**src/rtl/seg_scan_ctrl_if.sv**
```systemverilog
// seg_scan_ctrl_if: write/commit port of the seven-segment scan controller.
interface seg_scan_ctrl_if;
   logic       wr_valid;
   logic       wr_ready;
   logic [2:0] wr_addr;
   logic [3:0] wr_data;
   logic       wr_dp;
   logic       commit;
   logic       pending;
   modport master (output wr_valid, wr_addr, wr_data, wr_dp, commit, input wr_ready, pending);
   modport slave (input wr_valid, wr_addr, wr_data, wr_dp, commit, output wr_ready, pending);
endinterface

```
**src/rtl/seg_scan_ctrl.sv**
```systemverilog
// seg_scan_ctrl: double-buffered, time-multiplexed scan controller for a common-anode 7-seg bank.
module seg_scan_ctrl #(
   parameter int NDIG  = 8,
   parameter int DIV   = 50000,
   parameter int BLANK = 16
) (
   input  logic                 clk,
   input  logic                 clrn,
   seg_scan_ctrl_if.slave       bus,
   input  logic [7:0]           dig_en,
   input  logic                 lz_en,
   output logic [7:0]           an,
   output logic [6:0]           seg,
   output logic                 dp,
   output logic                 frame_start
);
   localparam int CW = $clog2(DIV);
   typedef enum logic {P_BLANK, P_SHOW} phase_t;
   phase_t          r_phase;
   logic [CW-1:0]   r_cyc;
   logic [2:0]      r_dig;
   logic            r_pending;
   logic [7:0][3:0] r_sh_nib, r_ac_nib;
   logic [7:0]      r_sh_dp, r_ac_dp;
   logic [7:0]      r_an;
   logic [6:0]      r_seg;
   logic            r_dp, r_fs;
   logic            w_wrap, w_last_dig, w_boundary, w_wr, w_lz, w_show;
   logic [7:0]      w_nz;
   logic [6:0]      w_seg;
   function automatic logic [6:0] hex2seg(input logic [3:0] h);
      case (h)
         4'h0: hex2seg = 7'b1000000;
         4'h1: hex2seg = 7'b1111001;
         4'h2: hex2seg = 7'b0100100;
         4'h3: hex2seg = 7'b0110000;
         4'h4: hex2seg = 7'b0011001;
         4'h5: hex2seg = 7'b0010010;
         4'h6: hex2seg = 7'b0000010;
         4'h7: hex2seg = 7'b1111000;
         4'h8: hex2seg = 7'b0000000;
         4'h9: hex2seg = 7'b0010000;
         4'hA: hex2seg = 7'b0001000;
         4'hB: hex2seg = 7'b0000011;
         4'hC: hex2seg = 7'b1000110;
         4'hD: hex2seg = 7'b0100001;
         4'hE: hex2seg = 7'b0000110;
         default: hex2seg = 7'b0001110;
      endcase
   endfunction
   assign w_wrap     = r_cyc == CW'(DIV - 1);
   assign w_last_dig = r_dig == 3'(NDIG - 1);
   assign w_boundary = w_wrap & w_last_dig;
   assign w_wr       = bus.wr_valid & ~r_pending & ({1'b0, bus.wr_addr} < 4'(NDIG));
   always_comb begin
      w_nz = '0;
      for (int k = 0; k < 8; k++) w_nz[k] = (|r_ac_nib[k]) | r_ac_dp[k];
   end
   // Slots at or above NDIG are never written, so their zero entries never defeat suppression.
   assign w_lz   = lz_en & (r_dig != 3'd0) & ((w_nz >> r_dig) == 8'd0);
   assign w_show = (r_phase == P_SHOW) & dig_en[r_dig] & ~w_lz;
   assign w_seg  = hex2seg(r_ac_nib[r_dig]);
   always_ff @(posedge clk or negedge clrn) begin
      if (!clrn) begin
         r_cyc     <= '0;
         r_dig     <= '0;
         r_phase   <= P_BLANK;
         r_pending <= 1'b0;
         r_sh_nib  <= '0;
         r_sh_dp   <= '0;
         r_ac_nib  <= '0;
         r_ac_dp   <= '0;
         r_an      <= 8'hFF;
         r_seg     <= 7'h7F;
         r_dp      <= 1'b1;
         r_fs      <= 1'b0;
      end else begin
         r_cyc   <= w_wrap ? '0 : r_cyc + 1'b1;
         r_dig   <= w_wrap ? (w_last_dig ? 3'd0 : r_dig + 3'd1) : r_dig;
         r_phase <= w_wrap ? P_BLANK : (r_cyc == CW'(BLANK - 1)) ? P_SHOW : r_phase;
         if (w_wr) begin
            r_sh_nib[bus.wr_addr] <= bus.wr_data;
            r_sh_dp[bus.wr_addr]  <= bus.wr_dp;
         end
         // The shadow is frozen while pending, so the copy always sees the committed image.
         if (w_boundary & r_pending) begin
            r_ac_nib  <= r_sh_nib;
            r_ac_dp   <= r_sh_dp;
            r_pending <= 1'b0;
         end else if (bus.commit) begin
            r_pending <= 1'b1;
         end
         r_an  <= w_show ? ~(8'd1 << r_dig) : 8'hFF;
         r_seg <= w_show ? w_seg : 7'h7F;
         r_dp  <= w_show ? ~r_ac_dp[r_dig] : 1'b1;
         r_fs  <= (r_cyc == '0) & (r_dig == 3'd0);
      end
   end
   assign bus.wr_ready = ~r_pending;
   assign bus.pending  = r_pending;
   assign an           = r_an;
   assign seg          = r_seg;
   assign dp           = r_dp;
   assign frame_start  = r_fs;
endmodule

```
**src/flat_wrapper.sv**
```systemverilog
// flat-port wrapper written by rule: the top's interface ports become plain ports
module seg_scan_ctrl_flat 
#(
   parameter int NDIG  = 8,
   parameter int DIV   = 50000,
   parameter int BLANK = 16
)
  (clk, clrn, dig_en, lz_en, an, seg, dp, frame_start, bus_wr_valid, bus_wr_addr, bus_wr_data, bus_wr_dp, bus_commit, bus_wr_ready, bus_pending);
  seg_scan_ctrl_if bus_i ();
  input  logic clk;
  input  logic clrn;
  input  logic [7:0] dig_en;
  input  logic lz_en;
  output logic [7:0] an;
  output logic [6:0] seg;
  output logic dp;
  output logic frame_start;
  input wire logic [$bits(bus_i.wr_valid)-1:0] bus_wr_valid;
  input wire logic [$bits(bus_i.wr_addr)-1:0] bus_wr_addr;
  input wire logic [$bits(bus_i.wr_data)-1:0] bus_wr_data;
  input wire logic [$bits(bus_i.wr_dp)-1:0] bus_wr_dp;
  input wire logic [$bits(bus_i.commit)-1:0] bus_commit;
  output wire logic [$bits(bus_i.wr_ready)-1:0] bus_wr_ready;
  output wire logic [$bits(bus_i.pending)-1:0] bus_pending;
  assign bus_i.wr_valid = bus_wr_valid;
  assign bus_i.wr_addr = bus_wr_addr;
  assign bus_i.wr_data = bus_wr_data;
  assign bus_i.wr_dp = bus_wr_dp;
  assign bus_i.commit = bus_commit;
  assign bus_wr_ready = bus_i.wr_ready;
  assign bus_pending = bus_i.pending;
  seg_scan_ctrl #(.NDIG(NDIG), .DIV(DIV), .BLANK(BLANK)) u_core (.clk(clk), .clrn(clrn), .bus(bus_i), .dig_en(dig_en), .lz_en(lz_en), .an(an), .seg(seg), .dp(dp), .frame_start(frame_start));
endmodule
```
**config.mk**
```make
export PLATFORM = asap7
export DESIGN_NAME = seg_scan_ctrl_flat
export DESIGN_NICKNAME = d
export VERILOG_FILES = /design/src/rtl/seg_scan_ctrl_if.sv /design/src/rtl/seg_scan_ctrl.sv /design/src/flat_wrapper.sv
export SDC_FILE = /design/constraint.sdc
export NUM_CORES = 1
export LEC_CHECK = 0
export ABC_CLOCK_PERIOD_IN_PS = 330
export BUFFER_PORTS_ARGS = -buffer_cell BUFx2_ASAP7_75t_R
export CAP_MARGIN = 30
export CORE_MARGIN = 2
export CORE_UTILIZATION = 55
export CORNER = BC
export DETAILED_ROUTE_END_ITERATION = 10
export GPL_ROUTABILITY_DRIVEN = 0
export HOLD_SLACK_MARGIN = 2.0
export PLACE_DENSITY = 0.75
export REMOVE_ABC_BUFFERS = 1
export SLEW_MARGIN = 5
export SYNTH_ARGS = -nofsm -noshare
export SYNTH_HDL_FRONTEND = slang
export SYNTH_SLANG_ARGS = --single-unit
export TNS_END_PERCENT = 50
```
**constraint.sdc**
```tcl
# times in ps, capacitances in fF
create_clock -name clk -period 330 [get_ports clk]
set_input_delay 0 -clock clk [delete_from_list [all_inputs] [get_ports clk]]
set_output_delay 0 -clock clk [all_outputs]
set_load 1 [all_outputs]
```
Word-level counts from Yosys, hierarchy flattened:

Memories as Yosys holds them, arrays and structs flattened.
Cells that the tools add are included.

* add/subtract/negate cells: 2
* $lt $le $gt $ge: 3
* equal/unequal tests: 3
* shifts and indexed selects: 2
* mux-type cells: 21
* bitwise gates (word level): 20
* reductions and logical operators: 15

Operator list (number)
* 32-bit bitwise mux: 1
* 4-bit OR reduction: 8
* 16-bit by 1-bit adder with 16-bit output (second input constant): 1
* 16-bit equality test (second input constant): 1
* 16-bit by 4-bit equality test with 1-bit output (second input constant): 1
* 16-bit logical NOT: 1
* 16-bit 2-to-1 mux: 1
* 4-bit binary-select mux with 3-bit select: 1
* 4-bit demux with 3-bit select: 1
* 1-bit AND: 8
* 8-bit bitwise mux: 1
* 8-bit logical NOT: 1
* 3-bit by 4-bit less-than comparator with 1-bit output (second input constant): 2
* 1-bit 2-to-1 mux: 8
* 4-bit 2-to-1 mux: 2
* 8-bit 2-to-1 mux: 1
* 8-bit inverter: 1
* 1-bit bitwise OR: 8
* 1-bit by 3-bit << shifter with 8-bit output (first input constant): 1
* 8-bit by 3-bit right shift with 8-bit output: 1
* 7-bit 2-to-1 mux: 1
* 1-bit binary-select mux with 3-bit select: 2
* 2-bit nonzero test: 2
* 3-bit by 1-bit adder with 3-bit output (second input constant): 1
* other kinds (8): 10

* flip-flop bits (word level): 118
* bits in read-only memories: 112
* input bits: 21
* output and inout bits: 19
* word-level logic and storage cells: 93
* memories kept: 1

Memory list
* (name not given): words 16, bits a word 7, rd ports 1, clocked after Yosys merged registers in 0, wr ports 0, line seg_scan_ctrl.sv:32 `case (h)`

Logic depth before layout (Yosys ltp):

Gate-level depths: netlist of the first run.

* depth in word-level cells: 8
* gate-level depth with buffers: 9
* gate-level depth less buffers: 7

Worst setup path before layout of the first run:

No wires, ideal clock.

* kind: register to register
* from: register u_core.r_cyc[0]
* to: register u_core.r_cyc[14]
* setup time: 14.7 ps
* arrival: 264.8 ps
* data required time: 315.3 ps
* setup slack: 50.6 ps
* stages on the path, launching flop included: 8
* path buffers: 0
* clock period less this slack: 279.4 ps
* path through: DFFASRHQNx1 OR4x2 OR5x1 OR3x2 OR3x2 OR3x2 XOR2x2 AND2x2

* word-level cells in the longest chain between the ends: 2
* elaborated cells between the ends (all ways): 3

RTL lines
* start, declared: line seg_scan_ctrl.sv:20 `logic [CW-1:0] r_cyc;`
* start signal, assigned: line seg_scan_ctrl.sv:78 `r_cyc <= w_wrap ? '0 : r_cyc + 1'b1;`
* 16-bit by 1-bit adder with 16-bit output / 16-bit equality test (equally long branches): line seg_scan_ctrl.sv:78, seg_scan_ctrl.sv:51
* 16-bit 2-to-1 mux (*): line seg_scan_ctrl.sv:78

Every way passes the cells marked *; elsewhere a longest branch is shown, timed or not.
A chain may end at the register's enable or synchronous reset.

Worst setup path in the final report of the first run:

Same ends and word-level chain as after synthesis.

==> results of run 1 <==
-- worst max-delay path, delay by kind of cell (launching register included) --
kind             cells  cell delay, ps
XOR/XNOR             1              26
AND/OR/NAND/NOR      6             194
flip-flops           1              57
-- worst max path at each step --
stage	startpoint	endpoint	slack, ps	depth (start not counted)
after global routing	u_core.r_cyc[0]$_DFF_PN0_	u_core.r_cyc[14]$_DFF_PN0_	31	7
after floorplan	u_core.r_dig[0]$_DFFE_PN0P_	u_core.r_ac_dp[1]$_DFFE_PN0P_	-17	4
after global placement	u_core.r_cyc[0]$_DFF_PN0_	u_core.r_cyc[14]$_DFF_PN0_	45	7
after CTS	u_core.r_cyc[0]$_DFF_PN0_	u_core.r_cyc[14]$_DFF_PN0_	37	7
after detailed placement	u_core.r_cyc[0]$_DFF_PN0_	u_core.r_cyc[14]$_DFF_PN0_	39	7
final	u_core.r_cyc[0]$_DFF_PN0_	u_core.r_cyc[14]$_DFF_PN0_	37	7
-- kinds of logic after synthesis --
group,share of synthesized area (%)
simple gates,21.8
other cells,0.0525
flops,53.6
fa+ha+maj,0.157
buf+inv,4.48
xor+xnor,2.12
compound gates,17.7
-- state kept, by name, summed over array words and instances, names as in the netlist, 3 cells and up --
register / flops
u_core.an: 8
u_core.r_ac_dp: 8
u_core.r_ac_nib: 32
u_core.r_cyc: 16
u_core.r_dig: 3
u_core.r_sh_dp: 8
u_core.r_sh_nib: 32
u_core.seg: 7
-- layout make-up --
type	instances	area (sq um)
sequential	118	44.7
tie	118	5.16
fill	735	47.1
clock inverter	9	0.773
inverter	37	1.62
clock buffer	23	4.43
multi-input combinational	346	34.9
tap	90	2.62
timing repair buffer	98	7.61
-- report_power, final --
part           total [mW]  internal, mW  switching, mW
combinational      0.0768        0.0336         0.0432
sequential          0.408         0.397         0.0110
clock               0.622         0.386          0.236
total                1.11         0.817          0.290
-- layer usage --
layer | part of all wire (%) | track usage (%) | up-vias
M4 | 9.3 | 2.19 | 34
M2 | 39 | 17.6 | 3165
M1 | - | - | 2112
M3 | 50 | 14.4 | 338
M6 | 0 | 0 | 0
M5 | 2.2 | 2.09 | 0
M7 | 0 | 0 | -
-- per-stage QoR --
| step | area, sq um | setup slack [ps] | std cells | setup TNS (ps) |
|---|---|---|---|---|
| after detailed placement | 92.8 | 39.4 | 755 | 0 |
| final | 102 | 37.2 | 839 | 0 |
| after global routing | 102 | 30.8 | 839 | 0 |
| after CTS | 102 | 37.3 | 839 | 0 |
| after global placement | 92.5 | 45.1 | 754 | 0 |
| after floorplan | 86.4 | -16.6 | 619 | -138 |
-- layout by cell type (no fill, tap or decap), drive strengths merged, types with 8 or more instances in the layout --
master | Yosys | final
AND5 | 11 | 11
AND4 | 9 | 9
INV | 37 | 46
AND3 | 14 | 14
AO21 | 46 | 46
TIEHI | 1 | 118
NAND2 | 29 | 29
BUF | 29 | 121
OR4 | 9 | 9
OAI21 | 8 | 8
XOR2 | 8 | 8
DFFASRHQN | 118 | 118
AND2 | 61 | 61
AOI21 | 35 | 35
OA21 | 19 | 19
OA211 | 11 | 11
NOR2 | 42 | 42
OR3 | 13 | 13
==> impl_results.md, run 1 <==
- Cells after synthesis: 531
- Fmax: 3420 MHz
- Core area: 149 sq um
- Maximum vdd ir drop: 3.77 mV
- Max-cap violations: 0
- Relative slew slack: 68.9%
- Min-Delay Path Class: input port to flip-flop
- Max incr delay on CP: 57 ps
- Post-synth top area cell: DFFASRHQNx1
- Synth Flop Type: DFFASRHQNx1
- Count leader, synth: DFFASRHQNx1
- Post-synth ARST share: 100%
- Routed wire length: 1570 microns
- Syn. warnings: 1
- Worst hold start: bus_wr_addr[1]
- Antenna-violating nets left: 0
- Slowest CP cell: DFFASRHQNx1
- First-pass GRT wire length: 2570 microns
- Worst EP required: 376 ps
- Initial Util: 56.0%
- Clock Pin Slew Worst Setup and Hold Paths: 11 ps
- Clock Sinks: 118
- Slew Limit Fails: 0
- Crit-path max FO: 6
- Largest net degree at the start of global routing: 54
- Num CTS Buffers: 17
- WL M3: 782 microns
- RSZ-0062 raised after global routing: false
- Vias in the first global route: 5,119
- GRT Util Overall: 7.42%
- HPWL after DPL: 1090 microns
- Clk Latency, worst-skew pair: 62 ps
- Die ar.: 266 sq um
- Outcome: finished clean
- Fraction of layout cells with a size suffix above 1: 33.0%
- Crit path capture type: flip-flop
- Fin nets: 757
- Cell Area, Synth: 83.4 sq um
- Total power: 1.11 mW
- Clock Path Buffers: 2
- Routed WL per cell: 1.87 microns
- Final Core Density: 68.4%
- Crit path time final: 293 ps
- Port Buf Inserts: 39
- Drt initial violations: 154
- Die Ht: 16.3 microns
- Clk_skew: 4.20 ps
- PwrDens: 10,900 mW/mm^2
- R2R Path Start: u_core.r_cyc[0]$_DFF_PN0_
- Antenna cells: 0
- Sequential share of the synthesized area: 53.6%
- CP Cell Sequence: OR4x2 > OR5x1 > OR3x2 > OR3x2 > OR3x2 > XOR2x2 > AND2x2
- CTS Hold Bufs: 52
- Worst Hold Margin: 5.38 ps
- Synth top cells by count: DFFASRHQNx1 (118), AND2x2 (61), AO21x1 (45)
- Setup violators final: 0
- R2R cell count: 7
- Crit path DAT: 339 ps
- DR vias: 5,649
- # rows: 45
- Top cell type's share of synthesized area: 53.6%
- Final hold vios: 0
- H-tree levels: 4
- DRT Pass-1 Iters: 4
- Least-Margin Pin Slew: 99.4 ps
- Worst Setup Path Type: flip-flop to flip-flop
- Vias per inst: 6.73
- Post-synth cell types: 35
- Clk root buf: BUFx4
- FF-to-FF End: u_core.r_cyc[14]$_DFF_PN0_
- Remaining DRCs: 0
- Top cells by area, synth: DFFASRHQNx1 (54%), AND2x2 (6.4%), AOI21x1 (4.9%)
- Die Wd: 16.3 microns
- Crit-path most repeated cell: OR3x2
- Period utilization: 88.7%
- # resized after CTS: 0
- LEAKAGE: 54.4 nW
- R2r setup slk: 37 ps
- Synthesis-stage register bit count: 118
- Startpoint types: flip-flop
- Post-CTS Setup Inserts: 0
- Hold Path End: u_core.r_sh_nib[14]$_DFFE_PN0P_
- Wire length on M2: 608 microns
- P&R area growth vs syn: 22.1%
- Routed wl M4: 146 microns
- Syn avg cell area: 0.157 sq um
- Min-Delay Path Depth: 4
- GRT overflow: 0
- Ports: 40
- CTS tree: built
(Power assumes the default switching activity.)
==> run 2, diff against run 1 <==
--- a/config.mk
+++ b/config.mk
@@ -5,7 +5,7 @@
 export SDC_FILE = /design/constraint.sdc
 export NUM_CORES = 1
 export LEC_CHECK = 0
-export ABC_CLOCK_PERIOD_IN_PS = 330
+export ABC_CLOCK_PERIOD_IN_PS = 270
 export BUFFER_PORTS_ARGS = -buffer_cell BUFx2_ASAP7_75t_R
 export CAP_MARGIN = 30
 export CORE_MARGIN = 2
@@ -13,7 +13,6 @@
 export CORNER = BC
 export DETAILED_ROUTE_END_ITERATION = 10
 export GPL_ROUTABILITY_DRIVEN = 0
-export HOLD_SLACK_MARGIN = 2.0
 export PLACE_DENSITY = 0.75
 export REMOVE_ABC_BUFFERS = 1
 export SLEW_MARGIN = 5
==> constraint.sdc (replaced) <==
# times in ps, capacitances in fF
create_clock -name clk -period 270 [get_ports clk]
set_input_delay 0 -clock clk [delete_from_list [all_inputs] [get_ports clk]]
set_output_delay 0 -clock clk [all_outputs]
set_load 1 [all_outputs]
==> impl_results.md, run 2 (same netlist as run 1, synthesis figures left out) <==
- H-tree levels: 4
- Clock network fraction of total power: 56.7%
- Ports: 40
- First-pass GRT wire length: 2650 microns
- GRT Util Overall: 7.71%
- CTS tree: built
- Routed WL per cell: 1.91 microns
- Vias in the first global route: 5,270
- P_int: 1.01 mW
- Num CTS Buffers: 17
- Least-Margin Pin Slew: 196 ps
- Setup violators final: 0
- Die ar.: 266 sq um
- RSZ-0062 raised after global routing: false
- R2R cell count: 7
- Core area: 149 sq um
- LEAKAGE: 55.6 nW
- Crit-path max FO: 4
- Placed Area: 93.4 sq um
- Total power: 1.37 mW
- Min setup slack post-route: 7.10 ps
- Antenna cells: 0
- Clock Sinks: 118
- Clock Path Buffers: 2
- DRT Pass-1 Iters: 4
- Slew Limit Fails: 0
- Crit path capture type: flip-flop
- Most frequent cells in the layout: DFFASRHQNx1 (118), TIEHIx1 (118), BUFx2 (92)
- Clk root buf: BUFx4
- Fin nets: 766
- Period utilization: 97.4%
- Maximum vdd ir drop: 4.57 mV
- Remaining DRCs: 0
- PwrDens: 13,300 mW/mm^2
- CP Launch Point: u_core.r_cyc[3]$_DFF_PN0_
- Largest regs: u_core.r_ac_nib x32, u_core.r_sh_nib x32, u_core.r_cyc x16
- Drt initial violations: 141
- Crit path DAT: 310 ps
- Routed wire length: 1620 microns
- Startpoint types: flip-flop
- Fmax: 3800 MHz
- Largest net degree at the start of global routing: 57
- # rows: 45
- Clock Pin Slew Worst Setup and Hold Paths: 11 ps
- Max-cap violations: 0
- Outcome: finished clean
- GRT overflow: 0
- P&R area growth vs syn: 23.0%
- HPWL after DPL: 1110 microns
- Worst EP required: 317 ps
- Die Wd: 16.3 microns
- Antenna-violating nets left: 0
- Worst Setup Path Type: flip-flop to flip-flop
- Min-Delay Path Class: input port to flip-flop
- Final instance area: 103 sq um
- DR vias: 5,776
- Combinational power share: 6.8%
- Switching share of power: 26.2%
- Port Buf Inserts: 39
- Crit path time final: 263 ps
- Critical path endpoint: u_core.r_cyc[14]$_DFF_PN0_
- Vias per inst: 6.81
- Place WS: 9.57 ps
- Clk_skew: 3.82 ps
- FF-to-FF End: u_core.r_cyc[14]$_DFF_PN0_
- R2r setup slk: 7 ps
- Final hold vios: 0
- Die Ht: 16.3 microns
- Reg power frac: 36.5%
- R2R Path Start: u_core.r_cyc[3]$_DFF_PN0_
- Clk Latency, worst-skew pair: 62 ps
- Initial Util: 56.0%
- Fraction of layout cells with a size suffix above 1: 33.8%
- Sw Pwr: 358 uW
- Relative slew slack: 38.7%
run 2: timing repair:
| action | CTS | global route |
|---|---|---|
| resized for setup | 0 | 0 |
| hold endpoints to repair | 101 | 1 |
| setup buffers | 0 | 0 |
| hold buffers | 51 | 1 |
run 2: critical path, stage by stage (launching register included):
cell	delay (ps)
DFFASRHQNx1	47
OR4x2	34
OR5x1	36
OR3x2	30
OR3x2	31
OR3x2	31
XOR2x2	26
AND2x2	14
run 2: area by class of cell:
| class | instances | area [sq um] |
|---|---|---|
| clock buffer | 24 | 4.56 |
| inverter | 37 | 1.62 |
| tap | 90 | 2.62 |
| tie | 118 | 5.16 |
| fill | 747 | 46.4 |
| sequential | 118 | 44.7 |
| clock inverter | 8 | 0.729 |
| multi-input combinational | 346 | 34.9 |
| timing repair buffer | 107 | 8.22 |
run 2: power by group through the flow:
| stage | Clock (mW) | Combinational (mW) | Sequential, mW |
|---|---|---|---|
| finish | 0.776 | 0.0925 | 0.499 |
| global route | 0.804 | 0.0986 | 0.499 |
| CTS | 0.782 | 0.0914 | 0.499 |
| detailed placement | 0 | 0.0761 | 0.509 |
| global placement | 0 | 0.0751 | 0.509 |
| floorplan | 0 | 0.0446 | 0.507 |
run 2: metal layers:
metal	part of all wire [%]	wire (microns)	GRT usage, %	vias to the layer above
M3	50	805	15.0	349
M2	38	618	18.0	3263
M4	9.7	157	2.38	34
M1	-	-	-	2130
M7	0	0	0	-
M6	0	0	0	0
M5	2.3	38	2.32	0
run 2: worst min path at each step:
stage                   start                         endpoint  slack [ps]  cells past startpoint
6_report       bus_wr_addr[1]    u_core.r_sh_dp[4]$_DFFE_PN0P_           3                      5
5_1_grt        bus_wr_addr[1]  u_core.r_sh_nib[19]$_DFFE_PN0P_           2                      5
4_1_cts        bus_wr_data[1]  u_core.r_sh_nib[25]$_DFFE_PN0P_         0.6                      5
3_5_place_dp       bus_commit   u_core.bus.pending$_DFFE_PN0P_          17                      2
3_3_place_gp       bus_commit   u_core.bus.pending$_DFFE_PN0P_          16                      2
2_1_floorplan            clrn           u_core.an[0]$_DFF_PN1_         -26                      0
run 2: per-stage QoR:
step	TNS [ps]	util, %	cells	hold WS, ps
2_1_floorplan	-2876	-	619	-25.8
3_3_place_gp	0	62.7	764	16.4
3_5_place_dp	0	62.7	764	16.6
4_1_cts	0	68.8	847	0.618
5_1_grt	0	68.8	848	2.29
6_report	0	68.8	848	3.38
==> run 3, diff against run 2 <==
--- a/config.mk
+++ b/config.mk
@@ -6,7 +6,7 @@
 export NUM_CORES = 1
 export LEC_CHECK = 0
 export ABC_CLOCK_PERIOD_IN_PS = 270
-export BUFFER_PORTS_ARGS = -buffer_cell BUFx2_ASAP7_75t_R
+export BUFFER_PORTS_ARGS = -buffer_cell BUFx4_ASAP7_75t_R
 export CAP_MARGIN = 30
 export CORE_MARGIN = 2
 export CORE_UTILIZATION = 55
==> impl_results.md, run 3 (same netlist as run 1, synthesis figures left out) <==
- Outcome: finished clean
- P&R area growth vs syn: 23.7%
- DRT Pass-1 Iters: 4
- H-tree levels: 4
- Initial Util: 56.0%
- Crit-path max FO: 33
- # rows: 45
- Routed wire length: 1620 microns
- Remaining DRCs: 0
- Crit path capture type: flip-flop
- Die ar.: 266 sq um
- CTS tree: built
- WL M3: 826 microns
- Crit path time final: 267 ps
- Wire length on M2: 621 microns
- Least-Margin Pin Slew: 133 ps
- Drt initial violations: 185
- Max-cap violations: 0
- Period utilization: 99.1%
- Routed wl M4: 141 microns
- Die Ht: 16.3 microns
- CP Launch Point: u_core.r_dig[0]$_DFFE_PN0P_
- Startpoint types: flip-flop
- CP Cell Sequence: BUFx6f > AND2x2 > AO21x1 > AO32x1 > AOI211x1 > NOR2x1 > AO222x2 > OR2x2
- Routed WL per cell: 1.93 microns
- Clk root buf: BUFx4
- Final hold vios: 0
- Reg power frac: 36.6%
- Slowest CP cell: DFFASRHQNx1
- Combinational power share: 7.0%
- Maximum vdd ir drop: 5.92 mV
- GRT overflow: 0
- Antenna-violating nets left: 0
- Clock Pin Slew Worst Setup and Hold Paths: 12 ps
- Clk Latency, worst-skew pair: 62 ps
- Fraction of layout cells with a size suffix above 1: 33.1%
- Final Core Density: 69.3%
- Worst EP required: 325 ps
- Antenna cells: 0
- Crit path DAT: 323 ps
- Ports: 40
- Core area: 149 sq um
- Vias per inst: 6.62
- Fmax: 3740 MHz
- FF-to-FF End: u_core.seg[6]$_DFF_PN1_
- Relative slew slack: 58.5%
- HPWL after DPL: 1110 microns
- GRT Util Overall: 7.65%
- Sw Pwr: 355 uW
- Crit path max-delay family: compound AO/OA/AOI/OAI gates
- PwrDens: 13,200 mW/mm^2
- Worst Setup Path Type: flip-flop to flip-flop
- Clk_skew: 4.56 ps
- Crit path buf inv count: 1
- Clock network fraction of total power: 56.3%
- FILL cells: 739
- Largest net degree at the start of global routing: 74
- Most frequent cells in the layout: DFFASRHQNx1 (118), TIEHIx1 (118), AND2x2 (61)
- LEAKAGE: 57.3 nW
- Port Buf Inserts: 39
- Die Wd: 16.3 microns
- Critical path endpoint: u_core.seg[6]$_DFF_PN1_
- Clock Path Buffers: 2
- First-pass GRT wire length: 2640 microns
- Fin nets: 758
- R2r setup slk: 3 ps
- Min-Delay Path Class: input port to flip-flop
- Switching share of power: 26.1%
- R2R cell count: 8
- Clock Sinks: 118
- Largest regs: u_core.r_ac_nib x32, u_core.r_sh_nib x32, u_core.r_cyc x16
- RSZ-0062 raised after global routing: false
- P_int: 1.01 mW
- R2R Path Start: u_core.r_dig[0]$_DFFE_PN0P_
- Final instance area: 103 sq um
- Max incr delay on CP: 45 ps
- Placed Area: 94.4 sq um
- DR vias: 5,564
- Slew Limit Fails: 0
- Setup violators final: 0
- Num CTS Buffers: 17
- Vias in the first global route: 5,220
- Cell depth of the worst setup path: 8
[run 3: changes by cell type in the layout (fill, tap and decap cells not counted)]
cell    previous run  this run
BUFx2             92        45
BUFx3             14        11
INVx3              1         3
BUFx6f             3         4
BUFx8              2         3
INVx5              3         1
BUFx4              1        40
INVx4              4         5
[run 3: through the flow]
step / std cells / power [mW] / setup slack [ps] / hold WS (ps) / setup TNS [ps]
after floorplan: 619 / 0.552 / -76.6 / -25.8 / -2876
after global placement: 762 / 0.589 / 11.5 / 21.9 / 0
after detailed placement: 762 / 0.590 / 7.81 / 22.0 / 0
after CTS: 839 / 1.37 / 5.50 / 2.54 / 0
after global routing: 840 / 1.40 / 1.47 / 3.46 / 0
final: 840 / 1.36 / 2.56 / 4.94 / 0
[run 3: repair_timing]
action / CTS / global route
setup endpoints to repair: 0 / 1
setup buffers: 0 / 1
hold buffers: 45 / 0
hold endpoints to repair: 125 / 0
[run 3: cell type report]
type | count | area (sq um) | share of cell area [%]
flip-flops and latches | 118 | 44.7 | 43.4
clock inverters | 9 | 0.758 | 0.735
multi-input cells | 346 | 34.9 | 33.8
clock buffers | 23 | 4.49 | 4.35
repair buffers | 99 | 8.91 | 8.63
inverters | 37 | 1.62 | 1.57
tie cells | 118 | 5.16 | 5.00
well taps | 90 | 2.62 | 2.54
[run 3: per-layer routing]
metal  up-vias  global-route usage (%)  part of all wire (%)
M7           -                       0                     0
M6           0                       0                     0
M5           0                    1.94                   1.8
M4          25                    2.35                   8.7
M3         302                    15.4                    51
M2        3123                    17.7                    38
M1        2114                       -                     -
[run 3: worst reg2reg max path: stages, from the launching register on]
cell	delay, ps
DFFASRHQNx1	45
BUFx6f	23
AND2x2	36
AO21x1	16
AO32x1	25
AOI211x1	38
NOR2x1	28
AO222x2	36
OR2x2	16
[run 3: worst min path at each step]
stage | from | depth (start not counted) | slack (ps) | endpoint
after detailed placement | bus_commit | 2 | 22 | u_core.bus.pending$_DFFE_PN0P_
final | bus_wr_data[2] | 5 | 5 | u_core.r_sh_nib[22]$_DFFE_PN0P_
after floorplan | clrn | 0 | -26 | u_core.an[0]$_DFF_PN1_
after global routing | bus_wr_data[2] | 5 | 3 | u_core.r_sh_nib[18]$_DFFE_PN0P_
after global placement | bus_commit | 2 | 22 | u_core.bus.pending$_DFFE_PN0P_
after CTS | bus_wr_data[2] | 5 | 3 | u_core.r_sh_nib[22]$_DFFE_PN0P_
[run 3: power groups by stage]
stage,logic (mW),clock network (mW),registers [mW]
after floorplan,0.0446,0,0.507
after global placement,0.0794,0,0.509
after detailed placement,0.0804,0,0.510
after CTS,0.0946,0.775,0.499
after global routing,0.101,0.798,0.500
final,0.0957,0.768,0.500
